==> src/rtl/round_sequencer.sv <==
// Round sequencer for a two-player cat/dog/chicken game.
// Latches both choices, draws the round sprites and keeps score.
module round_sequencer #(
  parameter logic [3:0] WIN_SCORE = 4'd9,
  parameter logic [7:0] P1_X      = 8'd20,
  parameter logic [7:0] P2_X      = 8'd100,
  parameter logic [6:0] SPR_Y     = 7'd40,
  parameter logic [7:0] RES_X     = 8'd60,
  parameter logic [6:0] RES_Y     = 7'd90
) (
  input  logic       clk,
  input  logic       reset,
  input  logic       go,
  input  logic [2:0] p1_choice,
  input  logic [2:0] p2_choice,
  output logic       draw_req,
  output logic [2:0] draw_sprite,
  output logic [7:0] draw_x,
  output logic [6:0] draw_y,
  input  logic       draw_done,
  output logic [3:0] score1,
  output logic [3:0] score2,
  output logic [1:0] result,
  output logic       busy,
  output logic       game_over
);

  typedef enum logic [2:0] {
    S_IDLE,
    S_CLEAR,
    S_P1,
    S_P2,
    S_RES,
    S_SCORE,
    S_DOVER,
    S_OVER
  } state_t;

  state_t     state_q, state_d;
  logic       req_q, req_d;
  logic [2:0] p1_q, p1_d;
  logic [2:0] p2_q, p2_d;
  logic [3:0] s1_q, s1_d;
  logic [3:0] s2_q, s2_d;
  logic [1:0] res_q, res_d;
  logic [1:0] win;
  logic       drawing;
  logic       ack;
  logic       p1_beats;

  // Anything other than a clean one-hot choice plays as cat.
  function automatic logic [2:0] clean(input logic [2:0] c);
    case (c)
      3'b001, 3'b010, 3'b100: clean = c;
      default:                clean = 3'b001;
    endcase
  endfunction

  function automatic logic [2:0] animal_id(input logic [2:0] c);
    case (c)
      3'b010:  animal_id = 3'd2;
      3'b100:  animal_id = 3'd3;
      default: animal_id = 3'd1;
    endcase
  endfunction

  // dog beats cat, cat beats chicken, chicken beats dog
  assign p1_beats = (p1_q[1] & p2_q[0])
                  | (p1_q[0] & p2_q[2])
                  | (p1_q[2] & p2_q[1]);

  always_comb begin
    win = 2'b10;
    if (p1_q == p2_q) win = 2'b11;
    else if (p1_beats) win = 2'b01;
  end

  assign drawing = (state_q == S_CLEAR) || (state_q == S_P1)
                || (state_q == S_P2) || (state_q == S_RES)
                || (state_q == S_DOVER);
  assign ack = req_q & draw_done;

  always_comb begin
    state_d = state_q;
    p1_d    = p1_q;
    p2_d    = p2_q;
    s1_d    = s1_q;
    s2_d    = s2_q;
    res_d   = res_q;
    req_d   = drawing & ~ack;
    unique case (state_q)
      S_IDLE: begin
        if (go) begin
          p1_d    = clean(p1_choice);
          p2_d    = clean(p2_choice);
          state_d = S_CLEAR;
        end
      end
      S_CLEAR: if (ack) state_d = S_P1;
      S_P1:    if (ack) state_d = S_P2;
      S_P2: begin
        if (ack) begin
          state_d = S_RES;
          res_d   = win;
        end
      end
      S_RES:   if (ack) state_d = S_SCORE;
      S_SCORE: begin
        state_d = S_IDLE;
        if (res_q == 2'b01) begin
          if (s1_q < WIN_SCORE) s1_d = s1_q + 4'd1;
          if (s1_d == WIN_SCORE) state_d = S_DOVER;
        end else if (res_q == 2'b10) begin
          if (s2_q < WIN_SCORE) s2_d = s2_q + 4'd1;
          if (s2_d == WIN_SCORE) state_d = S_DOVER;
        end
      end
      S_DOVER: if (ack) state_d = S_OVER;
      S_OVER: begin
        if (go) begin
          s1_d    = 4'd0;
          s2_d    = 4'd0;
          res_d   = 2'b00;
          state_d = S_IDLE;
        end
      end
      default: state_d = S_IDLE;
    endcase
  end

  always_ff @(posedge clk) begin
    if (reset) begin
      state_q <= S_IDLE;
      req_q   <= 1'b0;
      p1_q    <= 3'b001;
      p2_q    <= 3'b001;
      s1_q    <= 4'd0;
      s2_q    <= 4'd0;
      res_q   <= 2'b00;
    end else begin
      state_q <= state_d;
      req_q   <= req_d;
      p1_q    <= p1_d;
      p2_q    <= p2_d;
      s1_q    <= s1_d;
      s2_q    <= s2_d;
      res_q   <= res_d;
    end
  end

  // Sprite fields follow the state, so they hold still for a whole request.
  always_comb begin
    draw_sprite = 3'd0;
    draw_x      = 8'd0;
    draw_y      = 7'd0;
    unique case (state_q)
      S_P1: begin
        draw_sprite = animal_id(p1_q);
        draw_x      = P1_X;
        draw_y      = SPR_Y;
      end
      S_P2: begin
        draw_sprite = animal_id(p2_q);
        draw_x      = P2_X;
        draw_y      = SPR_Y;
      end
      S_RES: begin
        draw_sprite = (res_q == 2'b01) ? 3'd4 :
                      (res_q == 2'b10) ? 3'd5 : 3'd6;
        draw_x      = RES_X;
        draw_y      = RES_Y;
      end
      S_DOVER: begin
        draw_sprite = 3'd7;
        draw_x      = RES_X;
        draw_y      = RES_Y;
      end
      default: begin
        draw_sprite = 3'd0;
        draw_x      = 8'd0;
        draw_y      = 7'd0;
      end
    endcase
  end

  assign draw_req  = req_q;
  assign score1    = s1_q;
  assign score2    = s2_q;
  assign result    = res_q;
  assign busy      = (state_q != S_IDLE) && (state_q != S_OVER);
  assign game_over = (state_q == S_OVER);

endmodule

==> config.mk <==
export PLATFORM = ihp-sg13g2
export DESIGN_NAME = round_sequencer
export DESIGN_NICKNAME = d
export VERILOG_FILES = /design/src/rtl/round_sequencer.sv
export SDC_FILE = /design/constraint.sdc
export NUM_CORES = 1
export LEC_CHECK = 0
export BUFFER_PORTS_ARGS = -buffer_cell sg13g2_buf_4
export CAP_MARGIN = 20
export CORE_MARGIN = 17
export CORE_UTILIZATION = 54
export DETAILED_ROUTE_END_ITERATION = 12
export PLACE_DENSITY = 0.81
export SYNTH_ARGS = -nofsm -noshare
export SYNTH_HDL_FRONTEND = slang
export SYNTH_SLANG_ARGS = --single-unit
==> constraint.sdc <==
create_clock -name clk -period 1.3 [get_ports clk]
set_input_delay 0.065 -clock clk [delete_from_list [all_inputs] [get_ports clk]]
set_output_delay 0.065 -clock clk [all_outputs]
set_load 0.1 [all_outputs]
==> ihp-sg13g2_excerpts/config.mk <==
# Some lines of ihp-sg13g2/config.mk
# The design's config.mk overrides what is set with ?=.
export DONT_USE_CELLS += \
sg13g2_lgcp_1 \
sg13g2_sighold \
sg13g2_slgcp_1 \
sg13g2_dfrbp_2
export CORE_MARGIN ?= 17.5
export PLACE_DENSITY ?= 0.65
export MIN_ROUTING_LAYER    ?= Metal2
export MAX_ROUTING_LAYER    ?= Metal5
==> ihp-sg13g2_excerpts/tech.lef <==
# Some lines of ihp-sg13g2/lef/sg13g2_tech.lef
LAYER Metal1
  TYPE ROUTING ;
  DIRECTION HORIZONTAL ;
  PITCH 0.42 ;
  WIDTH 0.16 ;
END Metal1
LAYER Metal2
  TYPE ROUTING ;
  DIRECTION VERTICAL ;
  PITCH 0.48 ;
  WIDTH 0.20 ;
END Metal2
LAYER Metal3
  TYPE ROUTING ;
  DIRECTION HORIZONTAL ;
  PITCH 0.42 ;
  WIDTH 0.20 ;
END Metal3
LAYER Metal4
  TYPE ROUTING ;
  DIRECTION VERTICAL ;
  PITCH 0.48 ;
  WIDTH 0.20 ;
END Metal4
LAYER Metal5
  TYPE ROUTING ;
  DIRECTION HORIZONTAL ;
  PITCH 0.42 ;
  WIDTH 0.20 ;
END Metal5
# Some lines of ihp-sg13g2/lef/sg13g2_stdcell.lef
SITE CoreSite
  CLASS CORE ;
  SIZE 0.48 BY 3.78 ;
END CoreSite
==> ihp-sg13g2_excerpts/setRC.tcl <==
# Some lines of ihp-sg13g2/setRC.tcl
# kohm/um and pF/um, for estimates until the routed wires are extracted.
set_layer_rc -layer Metal2 -resistance 2.53519E-03 -capacitance 1.69121E-04
set_layer_rc -layer Metal3 -resistance 1.54329E-03 -capacitance 1.82832E-04
set_layer_rc -layer Metal4 -resistance 6.31424E-04 -capacitance 1.66454E-04
set_layer_rc -layer Metal5 -resistance 6.84051E-04 -capacitance 8.57431E-05
set_wire_rc -signal -resistance 2.07259E-03 -capacitance 1.73072E-04
set_wire_rc -clock -resistance 2.48603E-03 -capacitance 1.44812E-04
==> ihp-sg13g2_excerpts/cells.lib <==
/* An excerpt, not the whole library; the values are those that the flow read. Cells: for some kinds
   of gate, the type with the most instances after synthesis (run 1). It also covers part of the
   worst setup path after synthesis (run 1). Some of that path's arcs have their delay table, with
   only the index points near the path's slews and loads. Other cells, attributes and tables are
   omitted. */
/* ihp-sg13g2/lib/sg13g2_stdcell_typ_1p20V_25C.lib */
library (sg13g2_stdcell_typ_1p20V_25C) {
  delay_model : table_lookup;
  capacitive_load_unit (1,pf);
  leakage_power_unit : "1pW";
  time_unit : "1ns";
  voltage_unit : "1V";
  nom_temperature : 25;
  nom_voltage : 1.2;
  operating_conditions (sg13g2_stdcell_typ_1p20V_25C) {
    process : 1;
    temperature : 25;
    voltage : 1.2;
  }
  lu_table_template (TIMING_DELAY_7x7ds1) {
    variable_1 : input_net_transition;
    variable_2 : total_output_net_capacitance;
  }
  cell (sg13g2_a21oi_1) {
    area : 9.072;
    cell_leakage_power : 114.477;
    pin (Y) {
      direction : "output";
      function : "!((A1*A2)+B1)";
    }
    pin (A1) {
      direction : "input";
      capacitance : 0.00301392;
    }
    pin (A2) {
      direction : "input";
      capacitance : 0.00304949;
    }
    pin (B1) {
      direction : "input";
      capacitance : 0.00287829;
    }
  }
  cell (sg13g2_buf_1) {
    area : 7.2576;
    cell_leakage_power : 110.317;
    pin (X) {
      direction : "output";
      function : "A";
      timing () {
        related_pin : "A";
        timing_sense : positive_unate;
        timing_type : combinational;
        cell_rise (TIMING_DELAY_7x7ds1) {
          index_1 ("0.174, 0.3294, 0.6408");
          index_2 ("0.0648, 0.108");
          values ( \
            "0.286279, 0.406452", \
            "0.317797, 0.437829", \
            "0.363637, 0.483223" \
          );
        }
      }
    }
    pin (A) {
      direction : "input";
      capacitance : 0.00226339;
    }
  }
  cell (sg13g2_dfrbpq_1) {
    area : 48.9888;
    cell_leakage_power : 510.516;
    pin (Q) {
      direction : "output";
      function : "IQ";
    }
    pin (CLK) {
      direction : "input";
      capacitance : 0.00276968;
    }
    pin (D) {
      direction : "input";
      capacitance : 0.00141962;
    }
    pin (RESET_B) {
      direction : "input";
      capacitance : 0.00508666;
    }
    ff (IQ,IQN) {
      clear : "RESET_B'";
      clocked_on : "CLK";
      next_state : "D";
    }
  }
  cell (sg13g2_inv_1) {
    area : 5.4432;
    pin (Y) {
      direction : "output";
      function : "!(A)";
      timing () {
        related_pin : "A";
        timing_sense : negative_unate;
        timing_type : combinational;
        cell_fall (TIMING_DELAY_7x7ds1) {
          index_1 ("0.0186, 0.0966");
          index_2 ("0.001, 0.0234, 0.039");
          values ( \
            "0.0198838, 0.0721482, 0.106608", \
            "0.0396842, 0.11785, 0.155482" \
          );
        }
      }
    }
    pin (A) {
      direction : "input";
      capacitance : 0.00286745;
    }
  }
  cell (sg13g2_nand2_1) {
    area : 7.2576;
    cell_leakage_power : 81.2456;
    pin (Y) {
      direction : "output";
      function : "!(A*B)";
    }
    pin (A) {
      direction : "input";
      capacitance : 0.00288593;
    }
    pin (B) {
      direction : "input";
      capacitance : 0.00297812;
    }
  }
  cell (sg13g2_nand2b_1) {
    area : 9.072;
    pin (Y) {
      direction : "output";
      function : "!(!A_N*B)";
      timing () {
        related_pin : "A_N";
        timing_sense : positive_unate;
        timing_type : combinational;
        cell_rise (TIMING_DELAY_7x7ds1) {
          index_1 ("0.3294, 0.6408, 1.263, 2.5074");
          index_2 ("0.0648, 0.108, 0.18");
          values ( \
            "0.320037, 0.440378, 0.640785", \
            "0.365985, 0.48575, 0.68581", \
            "0.432675, 0.552261, 0.75204", \
            "0.529058, 0.649462, 0.848381" \
          );
        }
      }
    }
    pin (A_N) {
      direction : "input";
      capacitance : 0.00224218;
    }
    pin (B) {
      direction : "input";
      capacitance : 0.00302537;
    }
  }
  cell (sg13g2_nor2_1) {
    area : 7.2576;
    pin (Y) {
      direction : "output";
      function : "!(A+B)";
      timing () {
        related_pin : "B";
        timing_sense : negative_unate;
        timing_type : combinational;
        cell_rise (TIMING_DELAY_7x7ds1) {
          index_1 ("0.0966, 0.174");
          index_2 ("0.039, 0.0648, 0.108");
          values ( \
            "0.293381, 0.442158, 0.690831", \
            "0.327929, 0.476635, 0.725244" \
          );
        }
      }
    }
    pin (A) {
      direction : "input";
      capacitance : 0.00304068;
    }
    pin (B) {
      direction : "input";
      capacitance : 0.00291906;
    }
  }
  cell (sg13g2_o21ai_1) {
    area : 9.072;
    cell_leakage_power : 126.64;
    pin (Y) {
      direction : "output";
      function : "!((A1+A2)*B1)";
    }
    pin (A1) {
      direction : "input";
      capacitance : 0.00337155;
    }
    pin (A2) {
      direction : "input";
      capacitance : 0.0033406;
    }
    pin (B1) {
      direction : "input";
      capacitance : 0.00320963;
    }
  }
}
After elaboration in Yosys (flattened, before gate mapping)

Index checks and enable logic that the tools add are counted.

Add/sub/neg operators: 2
Magnitude comparators: 2
Equal/unequal tests: 33
Mux-type cells: 39
Bitwise logic cells: 8
Reduce and logical (&&, ||, !) cells: 18

Operators with widths:

| cell                | number |
|---|---|
| $mux 4              | 11 |
| $mux 3              | 13 |
| $eq 3x3->1 const B  | 8 |
| $pmux 3 s8          | 1 |
| $pmux 7 s3          | 1 |
| $ne 2x2->1 const B  | 10 |
| $eq 3x2->1 const B  | 6 |
| $pmux 4 s2          | 2 |
| $pmux 7 s2          | 1 |
| $mux 2              | 6 |
| $pmux 2 s2          | 3 |
| $pmux 3 s4          | 1 |
| $eq 3x1->1 const B  | 3 |
| $add 4x1->4 const B | 2 |
| $eq 4x4->1 const B  | 2 |
| $lt 4x4->1 const B  | 2 |
| $reduce_and 7->1    | 1 |
| $reduce_and 3->1    | 2 |
| $reduce_or 3->1     | 2 |
| $and 1x1->1         | 5 |
| $logic_or 1x1->1    | 4 |
| $reduce_and 4->1    | 1 |
| $reduce_bool 2->1   | 2 |
| $reduce_or 2->1     | 2 |
| 10 further kinds    | 11 |

Register bits: 20
Input port bits: 10
Output and inout port bits: 31
Word-level logic and storage cells: 109

Logic depth before layout (Yosys ltp)

Gate-level depths: netlist (run 1).

Depth in word-level cells: 10
Gate-level depth with buffers: 5
Gate-level depth less buffers: 4

Least setup slack after synthesis (run 1)

OpenSTA, ideal clock, no wires.

Path type: reg2out
From: reg state_q[1]
To: out draw_y[3]
Arrival: 1.901 ns
Data required time: 1.235 ns
Setup slack: -0.666 ns
Stages on the path, launching flop included: 5
Path buffers: 1
Path through: dfrbpq_1 inv_1 nor2_1 nand2b_1 buf_1

Word-level cells in the longest chain between the ends: 3
Elaborated cells between the ends (all ways): 7
Classes of those cells: eq/ne (4); mux (1); reduce/logical (2)

Ends and longest elaborated chain:

| item                                            | line | source |
|---|---|---|
| start: declaration                              | 39   | `state_t state_q, state_d;` |
| start signal: assignment                        | 141  | `state_q <= state_d;` |
| $eq 3x2->1 / $eq 3x3->1 (equally long branches) | 156  | `unique case (state_q)` |
| $reduce_or 2->1 (no source line)                | --   |  |
| $pmux 7 s2 *                                    | 156  |  |
| end: declaration                                | 19   | `output logic [6:0] draw_y,` |

Mark *: on every way between the ends. The rest lies on a longest branch, timed or not.

Worst setup path after layout (run 1)

Same ends and word-level chain as after synthesis.

The excerpt's cells in the synthesized netlist (run 1)

Cells by type:

| cell type                     | number | area (um^2) |
|---|---|---|
| dfrbpq_1                      | 20     | 979.8 |
| a21oi_1                       | 19     | 172.4 |
| buf_1                         | 17     | 123.4 |
| o21ai_1                       | 16     | 145.2 |
| nand2_1                       | 15     | 108.9 |
| nor2_1                        | 14     | 101.6 |
| inv_1                         | 13     | 70.8 |
| nand2b_1                      | 11     | 99.8 |
| types not in the excerpt (22) | 70     | 803.6 |
| all cells                     | 195    | 2,605.3 |

Worst setup path after synthesis (run 1), arc by arc

OpenSTA, ideal clock, no wires.

Path type: reg2out
Clock arrival at the launching flip-flop: 0.0000 ns

Arcs:

| cell type | timing arc | edge in and out | slew at the input (ns) | fanout | load (pF) | cell delay (ns) |
|---|---|---|---|---|---|---|
| dfrbpq_1  | CLK to Q   | rise to rise    | 0.0000                 | 6      | 0.0180    | 0.1969 |
| inv_1     | A to Y     | rise to fall    | 0.0826                 | 9      | 0.0290    | 0.1229 |
| nor2_1    | B to Y     | fall to rise    | 0.1017                 | 2      | 0.1023    | 0.6601 |
| nand2b_1  | A_N to Y   | rise to rise    | 0.8406                 | 2      | 0.1023    | 0.4913 |
| buf_1     | A to X     | rise to rise    | 0.4268                 | 1      | 0.1000    | 0.4298 |

Arrival: 1.9010 ns
Data required time: 1.2350 ns
Setup slack: -0.6660 ns

==> run summary, run 1 <==
status -> finished clean
Cells after Synth -> 195
gr usage total -> 0.0712
gp weighted congestion -> 0.520
crit-path max cell delay -> 0.27 ns
clk root buf -> buf_2
largest net degree at the start of global routing -> 9
worst-skew pair later-pin latency -> 0.19 ns
die outline height -> 103 um
layout cell share with drive strength beyond 1 -> 0.208
Critical Setup Path Class -> reg2out
Clock Sinks -> 20
max-slew violation count -> 0
Arrival @ worst endpoint -> 1.11 ns
register area -> 985 sq um
CTS tree -> built
Die Span X -> 103 um
Worst-path clk slew -> 0.06 ns
RSZ-0062 raised after global routing -> no
Post-Syn Area per Cell -> 13.4 sq um
Yosys top cell by area -> dfrbpq_1
RR Endpoint -> result[0]$_SDFFE_PP0P_
Hold Path Class -> in2reg
list of most frequent post-synthesis cells -> 20 x dfrbpq_1, 19 x a21oi_1, 17 x buf_1
dominant synthesized flop cell -> dfrbpq_1
aggregate global routing overflow -> 0
antenna cell count -> 0
Final nets -> 265
die area -> 10700 sq um
drt pass-1 iters -> 4
Starting DRT DRC Count -> 137
Ys Warns -> 1
P_int -> 1.09 mW
top cell type's share of synthesized area -> 0.376
CP Launch Type -> flop
Max Root-Sink Buffers -> 2
multi-input gate area in the final layout -> 1390 sq um
Initial Utilization -> 0.587
Max Cap Violations -> 0
Boundary Pins -> 41
complex-gate fraction of the synthesized area -> 0.175
CTS Buf Count -> 5
# rows -> 17
post-synthesis mux area share -> 0.0348
max-fanout violation count -> 0
Worst Hold Slack -> 0.0234 ns
Setup TNS -> 0 ns
most common cell in the netlist -> dfrbpq_1
WL Metal3 -> 2.15 mm
IO Port Bufs -> 35
initial antenna violation count -> 0
minimum clock period after layout -> 1.17 ns
VDD IR max -> 8.44 mV
Comb pwr share -> 0.298
main combinational cell family by area after synthesis -> simple AND/OR/NAND/NOR gates
hold depth -> 2
CP Max Fanout -> 8
wire per inst -> 21.1 um
xor and xnor fraction of the mapped netlist area -> 0.0167
Metal4 wire length -> 243 um
vias in the first global route -> 1410
# Taps -> 0
P_leak -> 90.0 nW
Yosys reg bits -> 20
Core ar. -> 4440 sq um
post-synth cell types -> 30
dpl ws -> 0.185 ns
Hold Path Sink -> state_q[0]$_SDFFE_PP0P_
register share of total power -> 0.559
R2R setup slack -> 0.16 ns
Fmax -> 853 MHz
RR Startpoint -> state_q[0]$_SDFFE_PP0P_
DRC violations left -> 0
Setup WS post-layout -> 0.128 ns
post-route ant nets -> 0
Layout Skew -> 0.00215 ns
Synth-to-Final Area Change -> 28.1%
Metal2 Wirelength -> 2.98 mm
first-pass GRT wire length -> 8.70 mm
Max H-tree Level -> 2
worst hold start -> reset
dpl hpwl -> 4.32 mm
crit share post-route -> 0.902
required time of the critical path -> 1.24 ns
Max-slew headroom -> 0.871
simple-gate portion of the synthesized area -> 0.301
synth top area cells -> dfrbpq_1 38%, a21oi_1 6.6%, o21ai_1 5.6%
switching part of the total power -> 0.304
proportion of synthesized chip area in sequential cells -> 0.376
sw power -> 0.478 mW
via count -> 1505
crit end category -> output pin
Worst Max-Slew Pin Slew -> 0.323 ns
PwrDens -> 470 nW/um^2
WL final -> 5.38 mm
Clock Power Share -> 0.143
slowest cell on the critical path -> dfrbpq_1
# setup viols final -> 0
# fillers -> 201
final count of hold timing violations -> 0
DR vias/cell -> 5.90
crit path cell chain -> inv_1 -> buf_1 -> nor2_2 -> nand2b_1 -> buf_4
mapped cell area -> 2610 sq um
path depth of the worst reg2reg path -> 6
==> cell usage in the layout (no fill, tap or decap) <==
cell | netlist | layout
nand3_1 | 8 | 8
a21o_1 | 3 | 3
nand2_1 | 15 | 14
and2_1 | 4 | 4
buf_8 | 1 | 3
nor2_1 | 14 | 11
inv_1 | 13 | 11
nand4_1 | 6 | 6
tielo | 1 | 5
tiehi | 1 | 20
a221oi_1 | 4 | 4
xnor2_1 | 1 | 1
mux2_1 | 5 | 5
nand3b_1 | 2 | 2
or2_1 | 5 | 5
dfrbpq_1 | 20 | 17
buf_4 | 0 | 32
buf_1 | 17 | 15
nor2b_1 | 6 | 6
a22oi_1 | 4 | 4
inv_2 | 0 | 2
buf_2 | 2 | 7
or3_1 | 2 | 2
or4_1 | 3 | 3
o21ai_1 | 16 | 16
a21oi_1 | 19 | 19
dfrbpq_2 | 0 | 3
nand2b_2 | 1 | 1
xor2_1 | 2 | 2
nand2b_1 | 11 | 11
nand2_2 | 1 | 2
nor4_1 | 4 | 4
nor3_1 | 4 | 4
nor2_2 | 0 | 3
==> worst max-delay path, delay by kind of cell (launching register included) <==
| kind | cells | cell delay [ns] |
|---|---|---|
| buffers and inverters | 3 | 0.47 |
| flip-flops | 1 | 0.27 |
| AND/OR/NAND/NOR | 2 | 0.17 |
==> routing by layer <==
| metal | up-vias | global-route usage | share of wire |
|---|---|---|---|
| Metal4 | 0 | 0 | 0.045 |
| Metal3 | 53 | 0.0963 | 0.40 |
| Metal5 | - | 0 | 0 |
| Metal1 | 773 | - | - |
| Metal2 | 679 | 0.203 | 0.55 |
==> through the flow <==
stage	util	instances	total power [mW]	area (sq um)
2_1_floorplan	-	218	1.23	2800
3_3_place_gp	0.725	245	1.34	3220
3_5_place_dp	0.725	245	1.34	3220
4_1_cts	0.738	252	1.57	3280
5_1_grt	0.752	255	1.64	3340
6_report	0.752	255	1.57	3340
==> how the worst max path moves through the flow <==
stage	startpoint	endpoint	cells past startpoint
final	state_q[1]$_SDFFE_PP0P_	draw_y[3]	5
after global routing	state_q[2]$_SDFFE_PP0P_	draw_sprite[0]	6
after CTS	state_q[0]$_SDFFE_PP0P_	draw_sprite[1]	6
after detailed placement	state_q[0]$_SDFFE_PP0P_	result[0]$_SDFFE_PP0P_	5
after global placement	state_q[1]$_SDFFE_PP0P_	score2[0]$_SDFFE_PP0P_	4
after floorplan	state_q[1]$_SDFFE_PP0P_	draw_y[3]	4
==> state kept, by name, indices dropped and copies added (netlist names) <==
register / count
state_q: 3
score2: 4
result: 2
draw_req: 1
p1_q: 3
score1: 4
p2_q: 3
==> what timing repair did <==
item / in CTS / in global routing
hold buffers: 0 / 0
setup buffers: 0 / 3
endpoints found under the setup margin: 0 / 10
resized for setup: 0 / 8
==> power groups by stage <==
stage	clock network [mW]	logic (mW)	registers [mW]
2_1_floorplan	0	0.336	0.897
3_3_place_gp	0	0.447	0.889
3_5_place_dp	0	0.453	0.890
4_1_cts	0.238	0.454	0.874
5_1_grt	0.266	0.496	0.876
6_report	0.224	0.468	0.876
==> final cells by class <==
| cell class | instances | area share |
|---|---|---|
| Inverter | 13 | 0.0223 |
| Sequential cell | 20 | 0.295 |
| Clock buffer | 7 | 0.0179 |
| Multi-Input combinational cell | 140 | 0.416 |
| Timing Repair Buffer | 50 | 0.194 |
| Tie cell | 25 | 0.0543 |
==> kinds of logic (layout without fill, tap and decap cells) <==
group | Yosys count | count (layout)
and+or+nand+nor | 86 | 86
xor gates and xnor gates | 3 | 3
muxes | 5 | 5
DFF | 20 | 20
buffers and inverters | 33 | 70
AOI/OAI and AO/OA | 46 | 46
other | 2 | 25
No activity file was read; power rests on OpenSTA's default activity.
==> run 2, diff against run 1 <==
--- a/config.mk
+++ b/config.mk
@@ -11,6 +11,7 @@
 export CORE_UTILIZATION = 54
 export DETAILED_ROUTE_END_ITERATION = 12
 export PLACE_DENSITY = 0.81
+export SETUP_SLACK_MARGIN = 0.4
 export SYNTH_ARGS = -nofsm -noshare
 export SYNTH_HDL_FRONTEND = slang
 export SYNTH_SLANG_ARGS = --single-unit
==> run summary, run 2 (synthesized netlist as in run 1, its figures left out) <==
via count -> 1905
path depth of the worst reg2reg path -> 6
VDD IR max -> 3.95 mV
drt pass-1 iters -> 4
Comb pwr share -> 0.355
Worst Hold Slack -> 0.0295 ns
die outline height -> 103 um
layout cell share with drive strength beyond 1 -> 0.360
minimum clock period after layout -> 1.17 ns
Hold Path Class -> in2reg
first-pass GRT wire length -> 9.62 mm
largest net degree at the start of global routing -> 9
Fmax -> 852 MHz
sw power -> 0.561 mW
Critical Path Most Common Cell -> o21ai_1
Core ar. -> 4440 sq um
RSZ-0062 raised after global routing -> yes
Initial Utilization -> 0.587
crit share post-route -> 0.903
max-fanout violation count -> 0
Boundary Pins -> 41
Top Family by Delay on Critical Path -> compound AO/OA/AOI/OAI gates
antenna cell count -> 0
dpl hpwl -> 4.29 mm
Arrival @ worst endpoint -> 1.11 ns
aggregate global routing overflow -> 0
register share of total power -> 0.503
Worst path depth -> 6
initial antenna violation count -> 0
post-route ant nets -> 0
switching part of the total power -> 0.322
Die Span X -> 103 um
vias in the first global route -> 1528
Worst Path Buf+Inv -> 2
Final nets -> 296
slowest cell on the critical path -> dfrbpq_2
Synth-to-Final Area Change -> 57.5%
status -> finished clean
Clock Power Share -> 0.141
Critical Setup Path Class -> reg2out
P_leak -> 72.5 nW
IO Port Bufs -> 35
Max Cap Violations -> 0
Util after Layout -> 0.924
Inst Count DP -> 244
# rows -> 17
Max Root-Sink Buffers -> 2
PwrDens -> 425 nW/um^2
# Taps -> 0
gr usage total -> 0.0804
worst-skew pair later-pin latency -> 0.20 ns
clk root buf -> buf_2
Max H-tree Level -> 2
Non-Filler Instances -> 286
RR Startpoint -> state_q[2]$_SDFFE_PP0P_
Worst Max-Slew Pin Slew -> 0.241 ns
max-slew violation count -> 0
CTS Buf Count -> 5
wire per inst -> 29.8 um
P_int -> 1.18 mW
crit end category -> output pin
CP Launch Type -> flop
Starting DRT DRC Count -> 243
Clock Sinks -> 20
R2R setup slack -> 0.22 ns
Critical Path End -> draw_sprite[0]
crit path cell chain -> buf_4 -> nor2_1 -> a21oi_1 -> o21ai_1 -> o21ai_1 -> buf_8
die area -> 10700 sq um
CTS tree -> built
Post-CTS Hold Buffers -> 0
gp weighted congestion -> 0.528
# setup viols final -> 0
crit-path max cell delay -> 0.21 ns
final count of hold timing violations -> 0
Layout Skew -> 0.0115 ns
commonest cells after routing, fill and taps aside -> 26 x buf_1, 26 x buf_4, 20 x tiehi
DR vias/cell -> 6.66
DRC violations left -> 0
required time of the critical path -> 1.24 ns
Max-slew headroom -> 0.904
Worst-path clk slew -> 0.06 ns
Worst Setup SP -> p1_q[0]$_SDFFE_PP1P_
RR Endpoint -> score1[2]$_SDFFE_PP0P_
WL final -> 8.53 mm
CP Max Fanout -> 8
==> run 2: cell types whose count changed in the layout (fill, tap and decap cells not counted), sizes merged <==
cell  change
buf      +31
==> run 2: final cells by class <==
class | count | area (sq um)
clock buffer | 7 | 59.9
fill | 102 | 337
inverter | 13 | 107
multi-input combinational | 140 | 1480
sequential | 20 | 1010
tie | 25 | 181
timing repair buffer | 81 | 1270
==> run 2: power groups by stage <==
stage	registers (mW)	logic (mW)	clock network [mW]
finish	0.878	0.620	0.247
global route	0.878	0.647	0.269
CTS	0.875	0.527	0.238
detailed placement	0.890	0.462	0
global placement	0.889	0.455	0
floorplan	0.903	0.358	0
==> run 2: per-stage QoR <==
| step | total power [mW] | setup TNS [ns] | setup WS, ns | cell area (sq um) |
|---|---|---|---|---|
| final | 1.74 | 0 | 0.126 | 4100 |
| after global routing | 1.79 | 0 | 0.0676 | 4100 |
| after CTS | 1.64 | 0 | 0.246 | 3690 |
| after detailed placement | 1.35 | 0 | 0.212 | 3270 |
| after global placement | 1.34 | 0 | 0.266 | 3270 |
| after floorplan | 1.26 | -0.117 | -0.0801 | 2930 |
==> run 2: metal layers <==
| layer | global-route usage | routed length (um) | part of all wire |
|---|---|---|---|
| Metal5 | 0 | 0 | 0 |
| Metal3 | 0.108 | 3190 | 0.37 |
| Metal2 | 0.227 | 4170 | 0.49 |
| Metal4 | 0.00317 | 1180 | 0.14 |
==> run 2: how the worst min path moves through the flow <==
| stage | startpoint | endpoint | slack, ns | cells after the start |
|---|---|---|---|---|
| final | reset | result[1]$_SDFFE_PP0P_ | 0.03 | 2 |
| after global routing | reset | result[1]$_SDFFE_PP0P_ | 0.01 | 2 |
| after CTS | reset | result[1]$_SDFFE_PP0P_ | 0.01 | 2 |
| after detailed placement | reset | result[1]$_SDFFE_PP0P_ | 0.23 | 2 |
| after global placement | reset | result[1]$_SDFFE_PP0P_ | 0.24 | 2 |
| after floorplan | p1_choice[1] | p1_q[1]$_SDFFE_PP0P_ | 0.18 | 2 |
==> run 2: repair_timing <==
item / in CTS / in global routing
resized for setup: 28 / 32
setup endpoints to repair: 30 / 34
hold endpoints to repair: 0 / 0
pin swaps: 8 / 20
setup buffers: 18 / 17
==> run 3, diff against run 2 <==
--- a/config.mk
+++ b/config.mk
@@ -11,6 +11,7 @@
 export CORE_UTILIZATION = 54
 export DETAILED_ROUTE_END_ITERATION = 12
 export PLACE_DENSITY = 0.81
+export RECOVER_POWER = 100
 export SETUP_SLACK_MARGIN = 0.4
 export SYNTH_ARGS = -nofsm -noshare
 export SYNTH_HDL_FRONTEND = slang
==> run summary, run 3 (synthesized netlist as in run 1, its figures left out) <==
status -> finished clean
antenna cell count -> 0
PwrDens -> 436 nW/um^2
DR vias/cell -> 6.63
CP Launch Type -> flop
Metal2 Wirelength -> 4.11 mm
Setup WS post-layout -> 0.113 ns
Post-CTS Hold Buffers -> 0
Die Span X -> 103 um
commonest cells after routing, fill and taps aside -> 40 x buf_1, 20 x tiehi, 16 x o21ai_1
Initial Utilization -> 0.587
cell area after placement -> 3270 sq um
crit share post-route -> 0.913
Core ar. -> 4440 sq um
# Taps -> 0
CTS Buf Count -> 5
initial antenna violation count -> 0
clk root buf -> buf_2
Max-slew headroom -> 0.825
WL Metal3 -> 3.15 mm
Design Power -> 1.73 mW
layout cell share with drive strength beyond 1 -> 0.290
aggregate global routing overflow -> 0
Max Cap Violations -> 0
sw power -> 0.560 mW
Worst Max-Slew Pin Slew -> 0.438 ns
dpl hpwl -> 4.29 mm
Metal4 wire length -> 1.28 mm
CTS tree -> built
Layout Skew -> 0.0116 ns
vias in the first global route -> 1528
final count of hold timing violations -> 0
drt pass-1 iters -> 4
RSZ-0062 raised after global routing -> yes
Top Layer Used -> Metal4
commonest non-fill, non-tap cell in the layout -> buf_1
post-route ant nets -> 0
WL final -> 8.55 mm
Non-Filler Instances -> 286
Final nets -> 296
Clock Power Share -> 0.143
Synth-to-Final Area Change -> 52.3%
Worst-path clk slew -> 0.07 ns
# rows -> 17
via count -> 1897
CP Max Fanout -> 4
max-slew violation count -> 0
Max Root-Sink Buffers -> 2
P_int -> 1.17 mW
crit end category -> flop
IO Port Bufs -> 35
worst-skew pair later-pin latency -> 0.20 ns
Boundary Pins -> 41
crit path cell chain -> buf_2 -> buf_8 -> and2_1 -> dlygate4sd2_1 -> nand3_1 -> a221oi_1
max-fanout violation count -> 0
minimum clock period after layout -> 1.19 ns
switching part of the total power -> 0.323
Clock Sinks -> 20
P_leak -> 74.5 nW
wire per inst -> 29.9 um
multi-input gate area in the final layout -> 1470 sq um
register area -> 1000 sq um
Hold Path Class -> in2reg
required time of the critical path -> 1.35 ns
Starting DRT DRC Count -> 244
Max H-tree Level -> 2
first-pass GRT wire length -> 9.62 mm
# fillers -> 121
Worst Path Buf+Inv -> 3
register share of total power -> 0.505
# setup viols final -> 0
die outline height -> 103 um
dpl ws -> 0.212 ns
crit-path max cell delay -> 0.24 ns
slowest cell on the critical path -> dlygate4sd2_1
DRC violations left -> 0
Setup TNS -> 0 ns
Finished Cell Area -> 3970 sq um
Critical Setup Path Class -> reg2reg
gr usage total -> 0.0804
Comb pwr share -> 0.352
Fmax -> 842 MHz
VDD IR max -> 3.66 mV
gp weighted congestion -> 0.528
Inst Count DP -> 244
largest net degree at the start of global routing -> 9
Top Family by Delay on Critical Path -> buffers and inverters
Arrival @ worst endpoint -> 1.23 ns
die area -> 10700 sq um
run 3: final timing paths:
check	from	to	slack, ns	depth (start not counted)
worst max-delay path	state_q[2]$_SDFFE_PP0P_	score2[0]$_SDFFE_PP0P_	0.11	6
worst min-delay path	reset	result[1]$_SDFFE_PP0P_	0.03	2
worst max register to register	state_q[2]$_SDFFE_PP0P_	score2[0]$_SDFFE_PP0P_	0.11	6
worst min register to register	p1_q[1]$_SDFFE_PP0P_	p1_q[1]$_SDFFE_PP0P_	0.36	2
run 3: through the flow:
step                 util  hold slack [ns]
floorplan               -            0.181
global placement    0.735            0.236
detailed placement  0.735            0.232
CTS                 0.830           0.0124
global route        0.893          0.00961
finish              0.893           0.0282
run 3: power groups by stage:
stage	registers [mW]	clock network, mW	logic, mW
2_1_floorplan	0.903	0	0.358
3_3_place_gp	0.889	0	0.455
3_5_place_dp	0.890	0	0.462
4_1_cts	0.875	0.238	0.527
5_1_grt	0.875	0.269	0.637
6_report	0.875	0.248	0.609
run 3: timing repair:
item,CTS,global route
gates resized for setup,28,32
setup endpoints to repair,30,34
setup buffers,18,17
pin swaps,8,20
run 3: cell type report:
class / instances / area share
flip-flops and latches: 20 / 0.253
clock buffers: 7 / 0.0151
inverters: 13 / 0.0270
repair buffers: 81 / 0.289
tie cells: 25 / 0.0457
multi-input cells: 140 / 0.371
run 3: metal layers:
metal   GRT usage  vias to the layer above
Metal3      0.108                      174
Metal1          -                      836
Metal2      0.227                      887
Metal5          0                        -
Metal4    0.00317                        0
